### config.mk
export PLATFORM = ihp-sg13g2
export DESIGN_NAME = pixel_bit_shift
export DESIGN_NICKNAME = d
export VERILOG_FILES = /design/src/rtl/pixel_bit_shift.sv
export SDC_FILE = /design/constraint.sdc
export NUM_CORES = 1
export LEC_CHECK = 0
export ABC_AREA = 1
export BUFFER_PORTS_ARGS = -buffer_cell sg13g2_buf_2
export CAP_MARGIN = 40
export CORE_AREA = 18 18 149 152
export CTS_CLUSTER_DIAMETER = 30
export DETAILED_ROUTE_END_ITERATION = 8
export DIE_AREA = 0 0 167 170
export GPL_TIMING_DRIVEN = 1
export SYNTH_ARGS = -nofsm -noshare
export SYNTH_HDL_FRONTEND = slang
export SYNTH_SLANG_ARGS = --single-unit
### constraint.sdc
create_clock -name clk_i -period 2 [get_ports clk_i]
set_clock_uncertainty 0.15 [all_clocks]
set_input_delay 0.4 -clock clk_i [delete_from_list [all_inputs] [get_ports clk_i]]
set_output_delay 0.4 -clock clk_i [all_outputs]
set_load 0.05 [all_outputs]
### src/rtl/pixel_bit_shift.sv
// Serialises pixel words MSB-first into one-cycle bit strobes for a waveform generator,
// then holds a latch (reset-code) period and pulses frame_done_o at the end of each frame.
module pixel_bit_shift #(
    parameter int PIX_WIDTH = 24,
    parameter int RST_WIDTH = 16
) (
    input  logic                 clk_i,
    input  logic                 rst_i,
    input  logic                 pix_vld_i,
    input  logic [PIX_WIDTH-1:0] pix_data_i,
    input  logic                 pix_last_i,
    output logic                 pix_rdy_o,
    input  logic [RST_WIDTH-1:0] reg_rst_time_i,
    input  logic                 bit_rdy_i,
    output logic                 bit_vld_o,
    output logic                 bit_data_o,
    output logic                 frame_done_o,
    output logic [1:0]           dbg_state_o
);

    localparam int CNT_W = $clog2(PIX_WIDTH + 1);

    typedef enum logic [1:0] {
        IDLE  = 2'd0,
        SEND  = 2'd1,
        DRAIN = 2'd2,
        LATCH = 2'd3
    } state_t;

    state_t               state_q, state_d;
    logic                 run_q, run_d;
    logic                 sh_full_q, sh_full_d;
    logic [PIX_WIDTH-1:0] sh_data_q, sh_data_d;
    logic                 sh_last_q, sh_last_d;
    logic [PIX_WIDTH-1:0] shift_q, shift_d;
    logic [CNT_W-1:0]     bit_cnt_q, bit_cnt_d;
    logic                 cur_last_q, cur_last_d;
    logic [RST_WIDTH-1:0] lat_cnt_q, lat_cnt_d;
    logic                 bit_vld_q, bit_vld_d;
    logic                 bit_data_q, bit_data_d;
    logic                 frame_done_q, frame_done_d;
    logic                 accept;
    logic                 load;

    // Handshake: a pixel transfers on a rising edge where pix_vld_i and pix_rdy_o are both 1;
    // pix_rdy_o depends only on registered state, never on pix_vld_i.
    assign pix_rdy_o    = run_q & ~sh_full_q;
    assign accept       = pix_vld_i & pix_rdy_o;
    assign bit_vld_o    = bit_vld_q;
    assign bit_data_o   = bit_data_q;
    assign frame_done_o = frame_done_q;
    assign dbg_state_o  = state_q;

    always_comb begin
        state_d      = state_q;
        run_d        = 1'b1;
        sh_full_d    = sh_full_q;
        sh_data_d    = sh_data_q;
        sh_last_d    = sh_last_q;
        shift_d      = shift_q;
        bit_cnt_d    = bit_cnt_q;
        cur_last_d   = cur_last_q;
        lat_cnt_d    = lat_cnt_q;
        bit_vld_d    = 1'b0;
        bit_data_d   = bit_data_q;
        frame_done_d = 1'b0;
        load         = 1'b0;

        if (accept) begin
            sh_full_d = 1'b1;
            sh_data_d = pix_data_i;
            sh_last_d = pix_last_i;
        end

        case (state_q)
            IDLE: begin
                if (sh_full_q) begin
                    load = 1'b1;
                end
            end
            SEND: begin
                // bit_cnt_q reaches zero only on the hold-off cycle after the final strobe,
                // so a reload here keeps the 2-cycle pitch across word boundaries.
                if (bit_cnt_q == '0) begin
                    if (cur_last_q) begin
                        state_d = DRAIN;
                    end else if (sh_full_q) begin
                        load = 1'b1;
                    end else begin
                        state_d = IDLE;
                    end
                end else if (bit_rdy_i && !bit_vld_q) begin
                    bit_vld_d  = 1'b1;
                    bit_data_d = shift_q[PIX_WIDTH-1];
                    shift_d    = shift_q << 1;
                    bit_cnt_d  = bit_cnt_q - CNT_W'(1);
                end
            end
            DRAIN: begin
                if (bit_rdy_i && !bit_vld_q) begin
                    lat_cnt_d = reg_rst_time_i;
                    state_d   = LATCH;
                end
            end
            LATCH: begin
                // A latch time of 0 or 1 both end on the first LATCH cycle.
                if (lat_cnt_q <= RST_WIDTH'(1)) begin
                    lat_cnt_d    = '0;
                    frame_done_d = 1'b1;
                    state_d      = IDLE;
                end else begin
                    lat_cnt_d = lat_cnt_q - RST_WIDTH'(1);
                end
            end
            default: begin
                state_d = IDLE;
            end
        endcase

        if (load) begin
            shift_d    = sh_data_q;
            cur_last_d = sh_last_q;
            bit_cnt_d  = CNT_W'(PIX_WIDTH);
            sh_full_d  = 1'b0;
            state_d    = SEND;
        end
    end

    always_ff @(posedge clk_i or posedge rst_i) begin
        if (rst_i) begin
            state_q      <= IDLE;
            run_q        <= 1'b0;
            sh_full_q    <= 1'b0;
            sh_data_q    <= '0;
            sh_last_q    <= 1'b0;
            shift_q      <= '0;
            bit_cnt_q    <= '0;
            cur_last_q   <= 1'b0;
            lat_cnt_q    <= '0;
            bit_vld_q    <= 1'b0;
            bit_data_q   <= 1'b0;
            frame_done_q <= 1'b0;
        end else begin
            state_q      <= state_d;
            run_q        <= run_d;
            sh_full_q    <= sh_full_d;
            sh_data_q    <= sh_data_d;
            sh_last_q    <= sh_last_d;
            shift_q      <= shift_d;
            bit_cnt_q    <= bit_cnt_d;
            cur_last_q   <= cur_last_d;
            lat_cnt_q    <= lat_cnt_d;
            bit_vld_q    <= bit_vld_d;
            bit_data_q   <= bit_data_d;
            frame_done_q <= frame_done_d;
        end
    end

endmodule

==> impl_results.md, run 1 <==
- Fraction of layout cells with a size suffix above 1: ~17%
- Worst hold slack: 91.9 ps
- Post-DP HPWL: 8760 um
- Reg-to-reg endpoint: shift_q[20]
- N_taps: 0
- Max_slew headroom: 89.7%
- Ant diodes: 0
- P_leak: approximately 640 nW
- R2R setup slack: 320 ps
- Antenna-violating nets left: 0
- Part of the power in the clock network: 17.2%
- DRC: 0
- Worst-path fanout max: 8
- Min Tclk post-route: 1680 ps
- CTS root buffer: buf_4
- Postcts setup bufs: 0
- DIE HEIGHT: 170 um
- HP Start: pix_data_i[0]
- P_int: ~4.3 mW
- Cell Area, Synth: 0.00669 mm2
- DRT iter0 DRCs: 203
- Power Dens Cells: 762 mW/mm2
- CTS tree: built
- Final Hold Viols: 0
- Netlist cell types: 28
- R2R depth: 11
- Status: complete, but fails checks
- Max cap viols: 0
- Vias: 2847
- FMAX: approximately 600 MHz
- Ys Warns: 1
- Post-CTS sizing: 0
- Worst vdd ir: ~0.0096 V
- Synthesized Nets: 434
- Combinational share of power: 24.6%
- Fin. max-slew vios: 0
- Initial antenna violation count: 0
- Crit path cell chain: nor2_1 -> nand3_1 -> nor2_1 -> nand2_1 -> nand2b_1 -> nand2_1 -> buf_1 -> buf_1 -> buf_1 -> nor2_1 -> o21ai_1
- #FFs+latches synth: 78
- Fin nets: ~530
- Num ports: 51
- GRT Util Overall: 5.71%
- Placed Cells: 463
- Wirelength per Cell: approximately 24 um
- Top area cells in the synthesized netlist: dfrbpq_1 (57%), mux2_1 (6.8%), nand2_1 (6.6%), a21oi_1 (6.1%), o21ai_1 (5.2%)
- Initial Utilization: roughly 39%
- Worst Tran Pin Value: 258 ps
- Critical path arrival: 1750 ps
- Clock latency on the worst-skew pair: 340 ps
- Post-CTS Hold Fix Bufs: 0
- WS Path Type: register to register
- Global-route wire length before repair: 18500 um
- Final TNS setup: 0 ps
- Violated checks: max-fanout violations
- Pre-antenna DRT Iters: 4
- Die width: 167 um
- Total core area: ~0.017 mm2
- Sequential power share: approximately three fifths
- Post-synthesis sequential area ratio: 57.1%
- Final period util: 84.2%
- Psw: 1.52 mW
- Worst hold path depth: 3
- GR Overflow Total: 0
- CP max stage cell: dfrbpq_1
- Hold EP: sh_data_q[0]
- R2R Path Start: bit_cnt_q[0]
- Fillcell total: between 1000 and 1500
- FP Rows: 35
- Max-fanout violation count: 1
- Hold crit path type: input port to register
- Finished Layout Cells: 482
- Top cell type's share of synthesized area: 57.1%
- Unrepaired setup endpoints after global routing: false
- Most frequent cells in the layout: dfrbpq_1 (78), nand2_1 (61), buf_2 (51)
- Placer Congestion: 0.499
- Die area: 0.0284 mm2
- Util after Layout: 44.4%
- Final setup vio count: 0
- Worst Path Buf+Inv: 3
- Port bufs: 50
- CTS sink count: 78
- Average size of a mapped cell: 17.2 um2
- Final wirelength: 11300 um
- Largest net degree at the start of global routing: 17
- Switching Share: 26.0%
- H-tree Lvls: 4
- Final setup margin: 316 ps
- Area growth from synthesis to layout: 14.6%
- Crit. End Element: register
- Clk buf depth: 2
- Synth area leader: dfrbpq_1
- Worst slack at placement: 328 ps
- Clk pin slew, worst setup/hold paths: approximately 30 ps
- Mapped Cells: 389
- Startpoint types: register
- Req. time, crit path: 2060 ps
- CP max stage delay: around 190 ps
- Most common cell after layout, fill and taps aside: dfrbpq_1
- TritonCTS buffer count: 17
- Vias in the first global route: between 3000 and 4000
- Top delay family on crit path: simple AND/OR/NAND/NOR gates
- Vias/cell: between 5 and 6
## worst max path at each step
stage / from / endpoint / slack, ps / depth (start not counted)
global placement: bit_rdy_i / lat_cnt_q[12] / 340 / 8
detailed placement: bit_cnt_q[0] / shift_q[20] / 330 / 11
CTS: bit_cnt_q[0] / shift_q[20] / 320 / 11
global route: bit_cnt_q[0] / shift_q[20] / 130 / 11
finish: bit_cnt_q[0] / shift_q[20] / 320 / 11
floorplan: run_q / sh_data_q[10] / 540 / 5
## flip-flops by register name (all words and copies together), names as in the netlist
name	flops
bit_data_o	1
run_q	1
cur_last_q	1
shift_q	24
bit_vld_o	1
lat_cnt_q	16
dbg_state_o	2
frame_done_o	1
sh_full_q	1
sh_last_q	1
bit_cnt_q	5
sh_data_q	24
## area by class of cell
type	count	area [um2]	area share [%]
Clock inverter	2	10.9	0.142
Sequential cell	78	3820	49.8
Clock buffer	17	392	5.11
Timing Repair Buffer	91	753	9.82
Multi-Input combinational cell	267	2540	33.1
Inverter	26	151	1.96
Tie cell	1	7.26	0.0946
## kinds of logic (layout without fill, tap and decap cells)
kind of cell	Yosys count	count (layout)	share of synthesized area, %
xor gates and xnor gates	1	1	0.217
other	1	1	0.108
muxes	25	25	6.78
and+or+nand+nor	142	142	16.9
buffers and inverters	43	136	4.88
DFF	78	78	57.1
AOI/OAI and AO/OA	99	99	14.0
## routing by layer
layer   part of all wire, %  routed length (um)  global-route usage (%)  vias to the layer above
Metal5                0.088                  10                       0                        -
Metal4                  1.7                 193                       0                        5
Metal3                   46                5200                    9.21                       45
Metal2                   52                5950                    14.3                     1243
Metal1                    -                   -                       -                     1554
## cells in the mapped netlist
cell,count
a21oi_1,45
a22oi_1,13
a21o_1,1
buf_8,2
xnor2_1,1
buf_2,8
nand2_2,2
mux2_1,25
nand4_1,2
o21ai_1,38
nor2_2,4
inv_2,1
dfrbpq_1,78
nand2_1,61
buf_4,1
nor2b_1,5
nor2b_2,1
nor3_1,2
nand3b_1,4
nor2_1,47
a21oi_2,2
inv_1,24
nand2b_1,1
buf_1,6
nand3_1,12
tiehi,1
inv_4,1
nor3_2,1
## power groups by stage
stage / Sequential, mW / Clock, mW / Combinational (mW)
5_1_grt: 3.47 / 1.09 / 1.63
3_5_place_dp: 3.44 / 0 / 1.43
6_report: 3.40 / 1.00 / 1.44
4_1_cts: 3.42 / 1.03 / 1.44
2_1_floorplan: 3.38 / 0 / 1.11
3_3_place_gp: 3.42 / 0 / 1.41
## per-stage QoR
step | area [um2] | power (mW)
after global placement | 7270 | 4.83
after CTS | 7670 | 5.89
after global routing | 7670 | 6.19
final | 7670 | 5.85
after floorplan | 6690 | 4.49
after detailed placement | 7270 | 4.87
## worst min-delay path, delay by kind of cell
kind | cells | cell delay [ps]
simple gates | 1 | 60
buf+inv | 1 | 60
compound gates | 1 | 30
(Power assumes the default switching activity.)
==> inputs of run 2 (changes only) <==
Settings changed: ABC_AREA 1 to 0, CORE_AREA 18 18 149 152 to 18 18 150 153, DIE_AREA 0 0 167 170 to 0 0 168 171.
Clock period 2 ns to 1.65 ns, I/O delays scaled along.
==> run 2 against run 1 <==
Against the previous run:
- the flow still finishes with violations (max-fanout violations)
- synthesized cell count shrank 17%
- register-to-register slack worse by 200 ps
- largest power group unchanged
- critical path depth fell by 5
- largest cell class unchanged
- combinational power up 37%
- worst hold slack got worse by 50 ps
- highest routed layer is now Metal4
- via count decreased by 7.3%
==> impl_results.md, run 2 <==
- Status: complete, but fails checks
- Violated checks: max-fanout violations
- DRC: 0
- Placer Congestion: 0.496
- Initial Utilization: 39.1%
- Largest net degree at the start of global routing: 17
- Reg-to-reg endpoint: shift_q[18]
- Vias in the first global route: 2861
- Max cap viols: 0
- Top delay family on crit path: simple AND/OR/NAND/NOR gates
- Final TNS setup: 0 ps
- Die width: 168 um
- Final setup vio count: 0
- Req. time, crit path: 1710 ps
- R2R depth: 6
- Synth cell count leaders: dfrbpq_1 (78), mux2_1 (69), o21ai_1 (24)
- Worst-path fanout max: 8
- Final period util: 92.7%
- Ant diodes: 0
- Netlist cell types: 35
- CP max stage cell: or2_1
- Post-synthesis sequential area ratio: 56.2%
- R2R setup slack: approximately 120 ps
- CP max stage delay: 240 ps
- Antenna-violating nets left: 0
- Post-CTS sizing: 0
- DR WL Metal4: between 150 and 200 um
- Hold crit path type: input port to register
- R2R Path Start: bit_cnt_q[0]
- Port bufs: 50
- DIE HEIGHT: about 170 um
- Min Tclk post-route: 1530 ps
- Startpoint types: register
- Area growth from synthesis to layout: 14.1%
- Cell Area, Synth: 0.00680 mm2
- Crit path cell chain: or2_1 -> nor4_2 -> or2_1 -> buf_2 -> mux2_1 -> mux2_1
- Synth area leader: dfrbpq_1
- FMAX: 654 MHz
- Mapped Cells: 323
- Most common cell in the netlist: dfrbpq_1
- CTS sink count: 78
- CTS tree: built
- Post-synth top flop: dfrbpq_1
- WL Metal2: roughly 5600 um
- Wirelength per Cell: roughly 27 um
- Max-fanout violation count: 1
- N_taps: 0
- Top sig layer: Metal4
- Fraction of layout cells with a size suffix above 1: 20.8%
- Synthesized Nets: 368
- Num ports: ~50
- Postcts setup bufs: 0
- DRT iter0 DRCs: 115
- Pre-antenna DRT Iters: 4
- Most frequent cells in the layout: dfrbpq_1 (78), mux2_1 (69), buf_2 (55)
- Fin. max-slew vios: 0
- Crit. End Element: register
- Final wirelength: 11200 um
- Fin nets: 453
- Post-DP HPWL: approximately 8500 um
- Ys Warns: 1
- Worst hold path depth: 2
- GRT Util Overall: 5.55%
- Top cell type's share of synthesized area: 56.2%
- DR WL Metal3: 5420 um
- Final Hold Viols: 0
- Die area: approximately 0.029 mm2
- FP Rows: 35
- Most common cell after layout, fill and taps aside: dfrbpq_1
- Util after Layout: 44.6%
- Critical path arrival: 1590 ps
- Vias/cell: 6.47
- Finished Layout Cells: 408
- Biggest regs: sh_data_q: 24 flops, shift_q: 24 flops, lat_cnt_q: 16 flops
- Top area cells in the synthesized netlist: dfrbpq_1 (56%), mux2_1 (18%), o21ai_1 (3.2%), nand3_1 (2.1%), nor2_1 (1.8%)
- Total core area: about 0.017 mm2
- P_leak: 647 nW
- Average size of a mapped cell: 21.1 um2
- H-tree Lvls: 4
- Clk buf depth: 2
- Worst Tran Pin Value: ~380 ps
- Critical path origin: bit_cnt_q[0]
- HP Start: pix_data_i[4]
- Hold EP: sh_data_q[4]
- CTS root buffer: buf_4
- Worst Path Buf+Inv: 1
- Global-route wire length before repair: roughly 18000 um
- Clk pin slew, worst setup/hold paths: roughly 30 ps
- Max_slew headroom: 84.8%
- #FFs+latches synth: a little under 80
- Initial antenna violation count: 0
- GR Overflow Total: 0
- Unrepaired setup endpoints after global routing: false
- Placed Cells: between 300 and 400
- Vias: about 2600
- WS Path Type: register to register
- Post-CTS Hold Fix Bufs: 0
- Worst vdd ir: 0.0153 V
- Clock latency on the worst-skew pair: 330 ps
- TritonCTS buffer count: 17
- Power Dens Cells: 933 mW/mm2
run 2: worst max-delay path by stage:
stage | to | cells past startpoint
2_1_floorplan | shift_q[10] | 8
3_3_place_gp | shift_q[4] | 7
3_5_place_dp | shift_q[14] | 7
4_1_cts | shift_q[18] | 6
5_1_grt | shift_q[18] | 6
6_report | shift_q[18] | 6
run 2: cells by family after synthesis:
logic type	synth area share [%]
multiplexers	18.7
other	0.107
AND/OR/NAND/NOR	12.8
buffers and inverters	4.00
AO/OA/AOI/OAI	7.39
XOR/XNOR	0.854
flip-flops	56.2
run 2: layout make-up:
class / count / area [um2]
timing repair buffer: 85 / 764
clock inverter: 2 / 10.9
fill: 1029 / 9640
sequential: 78 / 3820
clock buffer: 17 / 392
tie: 1 / 7.26
inverter: 11 / 67.1
multi-input combinational: 214 / 2700
run 2: through the flow:
step / power (mW) / setup WS, ps / hold slack (ps) / area, um2
floorplan: 5.63 / 206 / 117 / 6800
global placement: 5.99 / 110 / 135 / 7360
detailed placement: 6.05 / 89.6 / 138 / 7360
CTS: 7.29 / 116 / 26.1 / 7760
global route: 7.63 / 10.6 / 9.58 / 7760
finish: 7.24 / 121 / 42.2 / 7760
run 2: layer usage:
metal / track usage, % / vias up
Metal1: - / 1397
Metal3: 9.40 / 44
Metal2: 13.3 / 1199
Metal4: 0 / 0
Metal5: 0 / -
run 2: where the power goes:
part / internal [mW] / switching, mW
Combinational: 1.05 / 0.920
Sequential: 3.71 / 0.342
Clock: 0.733 / 0.485
==> inputs of run 3 (changes only) <==
Settings changed: CORE_AREA 18 18 150 153 to 18 18 170 173, DIE_AREA 0 0 168 171 to 0 0 188 191.
==> run 3 against run 2 <==
Against the previous run:
- the run still ends with max-fanout violations unresolved
- non-clock buffer count grew 10
- setup slack better by 7.7 ps
- routed wire length increased by 6.5%
- power up 13%
- sequential power about the same
- first-iteration DRC count grew 31%
- flip-flop and latch count unchanged
- critical path type unchanged
==> impl_results.md, run 3 (synthesis gave the netlist of run 2 again) <==
- Worst hold slack: 72.6 ps
- Most common cell after layout, fill and taps aside: dfrbpq_1
- Final setup margin: 129 ps
- Vias in the first global route: 2974
- TritonCTS buffer count: 17
- Finished Layout Cells: 418
- Postcts setup bufs: 0
- Final wirelength: 11900 um
- Final Hold Viols: 0
- Clk pin slew, worst setup/hold paths: around 30 ps
- Vias/cell: 6.49
- Req. time, crit path: 1670 ps
- Critical path origin: bit_cnt_q[0]
- Clk buf depth: 2
- Largest net degree at the start of global routing: 17
- DIE HEIGHT: 191 um
- Wirelength per Cell: 28.4 um
- Global-route wire length before repair: 19200 um
- Area growth from synthesis to layout: 20.4%
- WS Path Type: register to register
- Max cap viols: 0
- GRT Util Overall: ~4.7%
- Worst slack at placement: between 60 and 70 ps
- Die area: 0.0359 mm2
- Port bufs: 50
- Initial Utilization: 29.7%
- Die width: 188 um
- Total core area: 0.0229 mm2
- DRT iter0 DRCs: approximately 150
- Power Dens Cells: 997 mW/mm2
- Switching Share: between 20% and 30%
- Min Tclk post-route: 1520 ps
- H-tree Lvls: 4
- Fin. max-slew vios: 0
- CTS root buffer: buf_8
- Status: complete, but fails checks
- Fillcell total: roughly 1400
- Crit. End Element: register
- R2R Path Start: bit_cnt_q[0]
- Unrepaired setup endpoints after global routing: false
- Violated checks: max-fanout violations
- GR Overflow Total: 0
- Startpoint types: register
- P_leak: a little under 1000 nW
- Post-CTS sizing: 0
- Max-fanout violation count: 1
- P_int: 6.26 mW
- Post-CTS Hold Fix Bufs: 0
- Hold crit path type: input port to register
- Ant diodes: 0
- Util after Layout: roughly 36%
- Biggest regs: sh_data_q: 24 flops, shift_q: 24 flops, lat_cnt_q: 16 flops
- FP Rows: 40
- Antenna-violating nets left: 0
- N_taps: 0
- Placed Cells: 399
- CTS sink count: 78
- Worst Tran Pin Value: approximately 320 ps
- Post-DP HPWL: 9220 um
- Placer Congestion: 0.500
- Clock latency on the worst-skew pair: around 300 ps
- Vias: 2714
- DRC: 0
- Final period util: about 90%
- Fraction of layout cells with a size suffix above 1: 20.1%
- R2R setup slack: 130 ps
- Sequential power share: 49.8%
- Num ports: 51
- Psw: 1.90 mW
- Worst-path fanout max: 8
- Most frequent cells in the layout: dfrbpq_1 (78), mux2_1 (69), buf_2 (55)
- Part of the power in the clock network: between 20% and 30%
- Final TNS setup: 0 ps
- Combinational share of power: 24.9%
- CTS tree: built
- FMAX: about 660 MHz
- Final setup vio count: 0
- Initial antenna violation count: 0
- Worst vdd ir: between 0.01 and 0.015 V
- Max_slew headroom: between 80% and 90%
- HP Start: pix_data_i[18]
- Fin nets: between 400 and 500
- Pre-antenna DRT Iters: 4
- Critical path arrival: 1540 ps
[run 3: critical path, stage by stage, from the launching register on]
cell	delay (ps)
dfrbpq_1	190
or2_1	150
nor4_2	140
or2_1	300
buf_1	160
mux2_1	190
mux2_1	110
[run 3: final cells by class]
cell class / count / area [um2] / share of cell area [%]
flip-flops and latches: 78 / 3820 / 46.7
multi-input cells: 214 / 2700 / 33.0
repair buffers: 95 / 829 / 10.1
clock buffers: 17 / 749 / 9.16
inverters: 11 / 67.1 / 0.820
clock inverters: 2 / 10.9 / 0.133
tie cells: 1 / 7.26 / 0.0887
[run 3: path summary, 6_finish.rpt]
kind,endpoint,cells after the start
worst max register to register,shift_q[22],6
min in group asynchronous,sh_data_q[1],2
worst min register to register,shift_q[2],2
max in group asynchronous,shift_q[22],4
worst min-delay path,sh_data_q[18],2
worst max-delay path,shift_q[22],6
[run 3: power by group through the flow]
stage                     logic (mW)  registers (mW)  clock network [mW]
after floorplan                 1.61            4.02                   0
after detailed placement        2.03            4.10                   0
after global routing            2.24            4.15                2.17
after global placement          1.98            4.07                   0
after CTS                       2.04            4.08                2.10
final                           2.04            4.06                2.06
[run 3: per-layer routing]
metal	wire (um)	up-vias	share of wire, %	GRT usage (%)
Metal5	0	-	0	0
Metal4	169	0	1.4	0
Metal3	5550	32	47	7.76
Metal2	6160	1266	52	11.7
Metal1	-	1416	-	-
[run 3: through the flow]
| step | power [mW] | area [um2] |
|---|---|---|
| after floorplan | 5.63 | 6800 |
| after global placement | 6.05 | 7420 |
| after detailed placement | 6.13 | 7420 |
| after CTS | 8.22 | 8180 |
| after global routing | 8.56 | 8180 |
| final | 8.16 | 8180 |
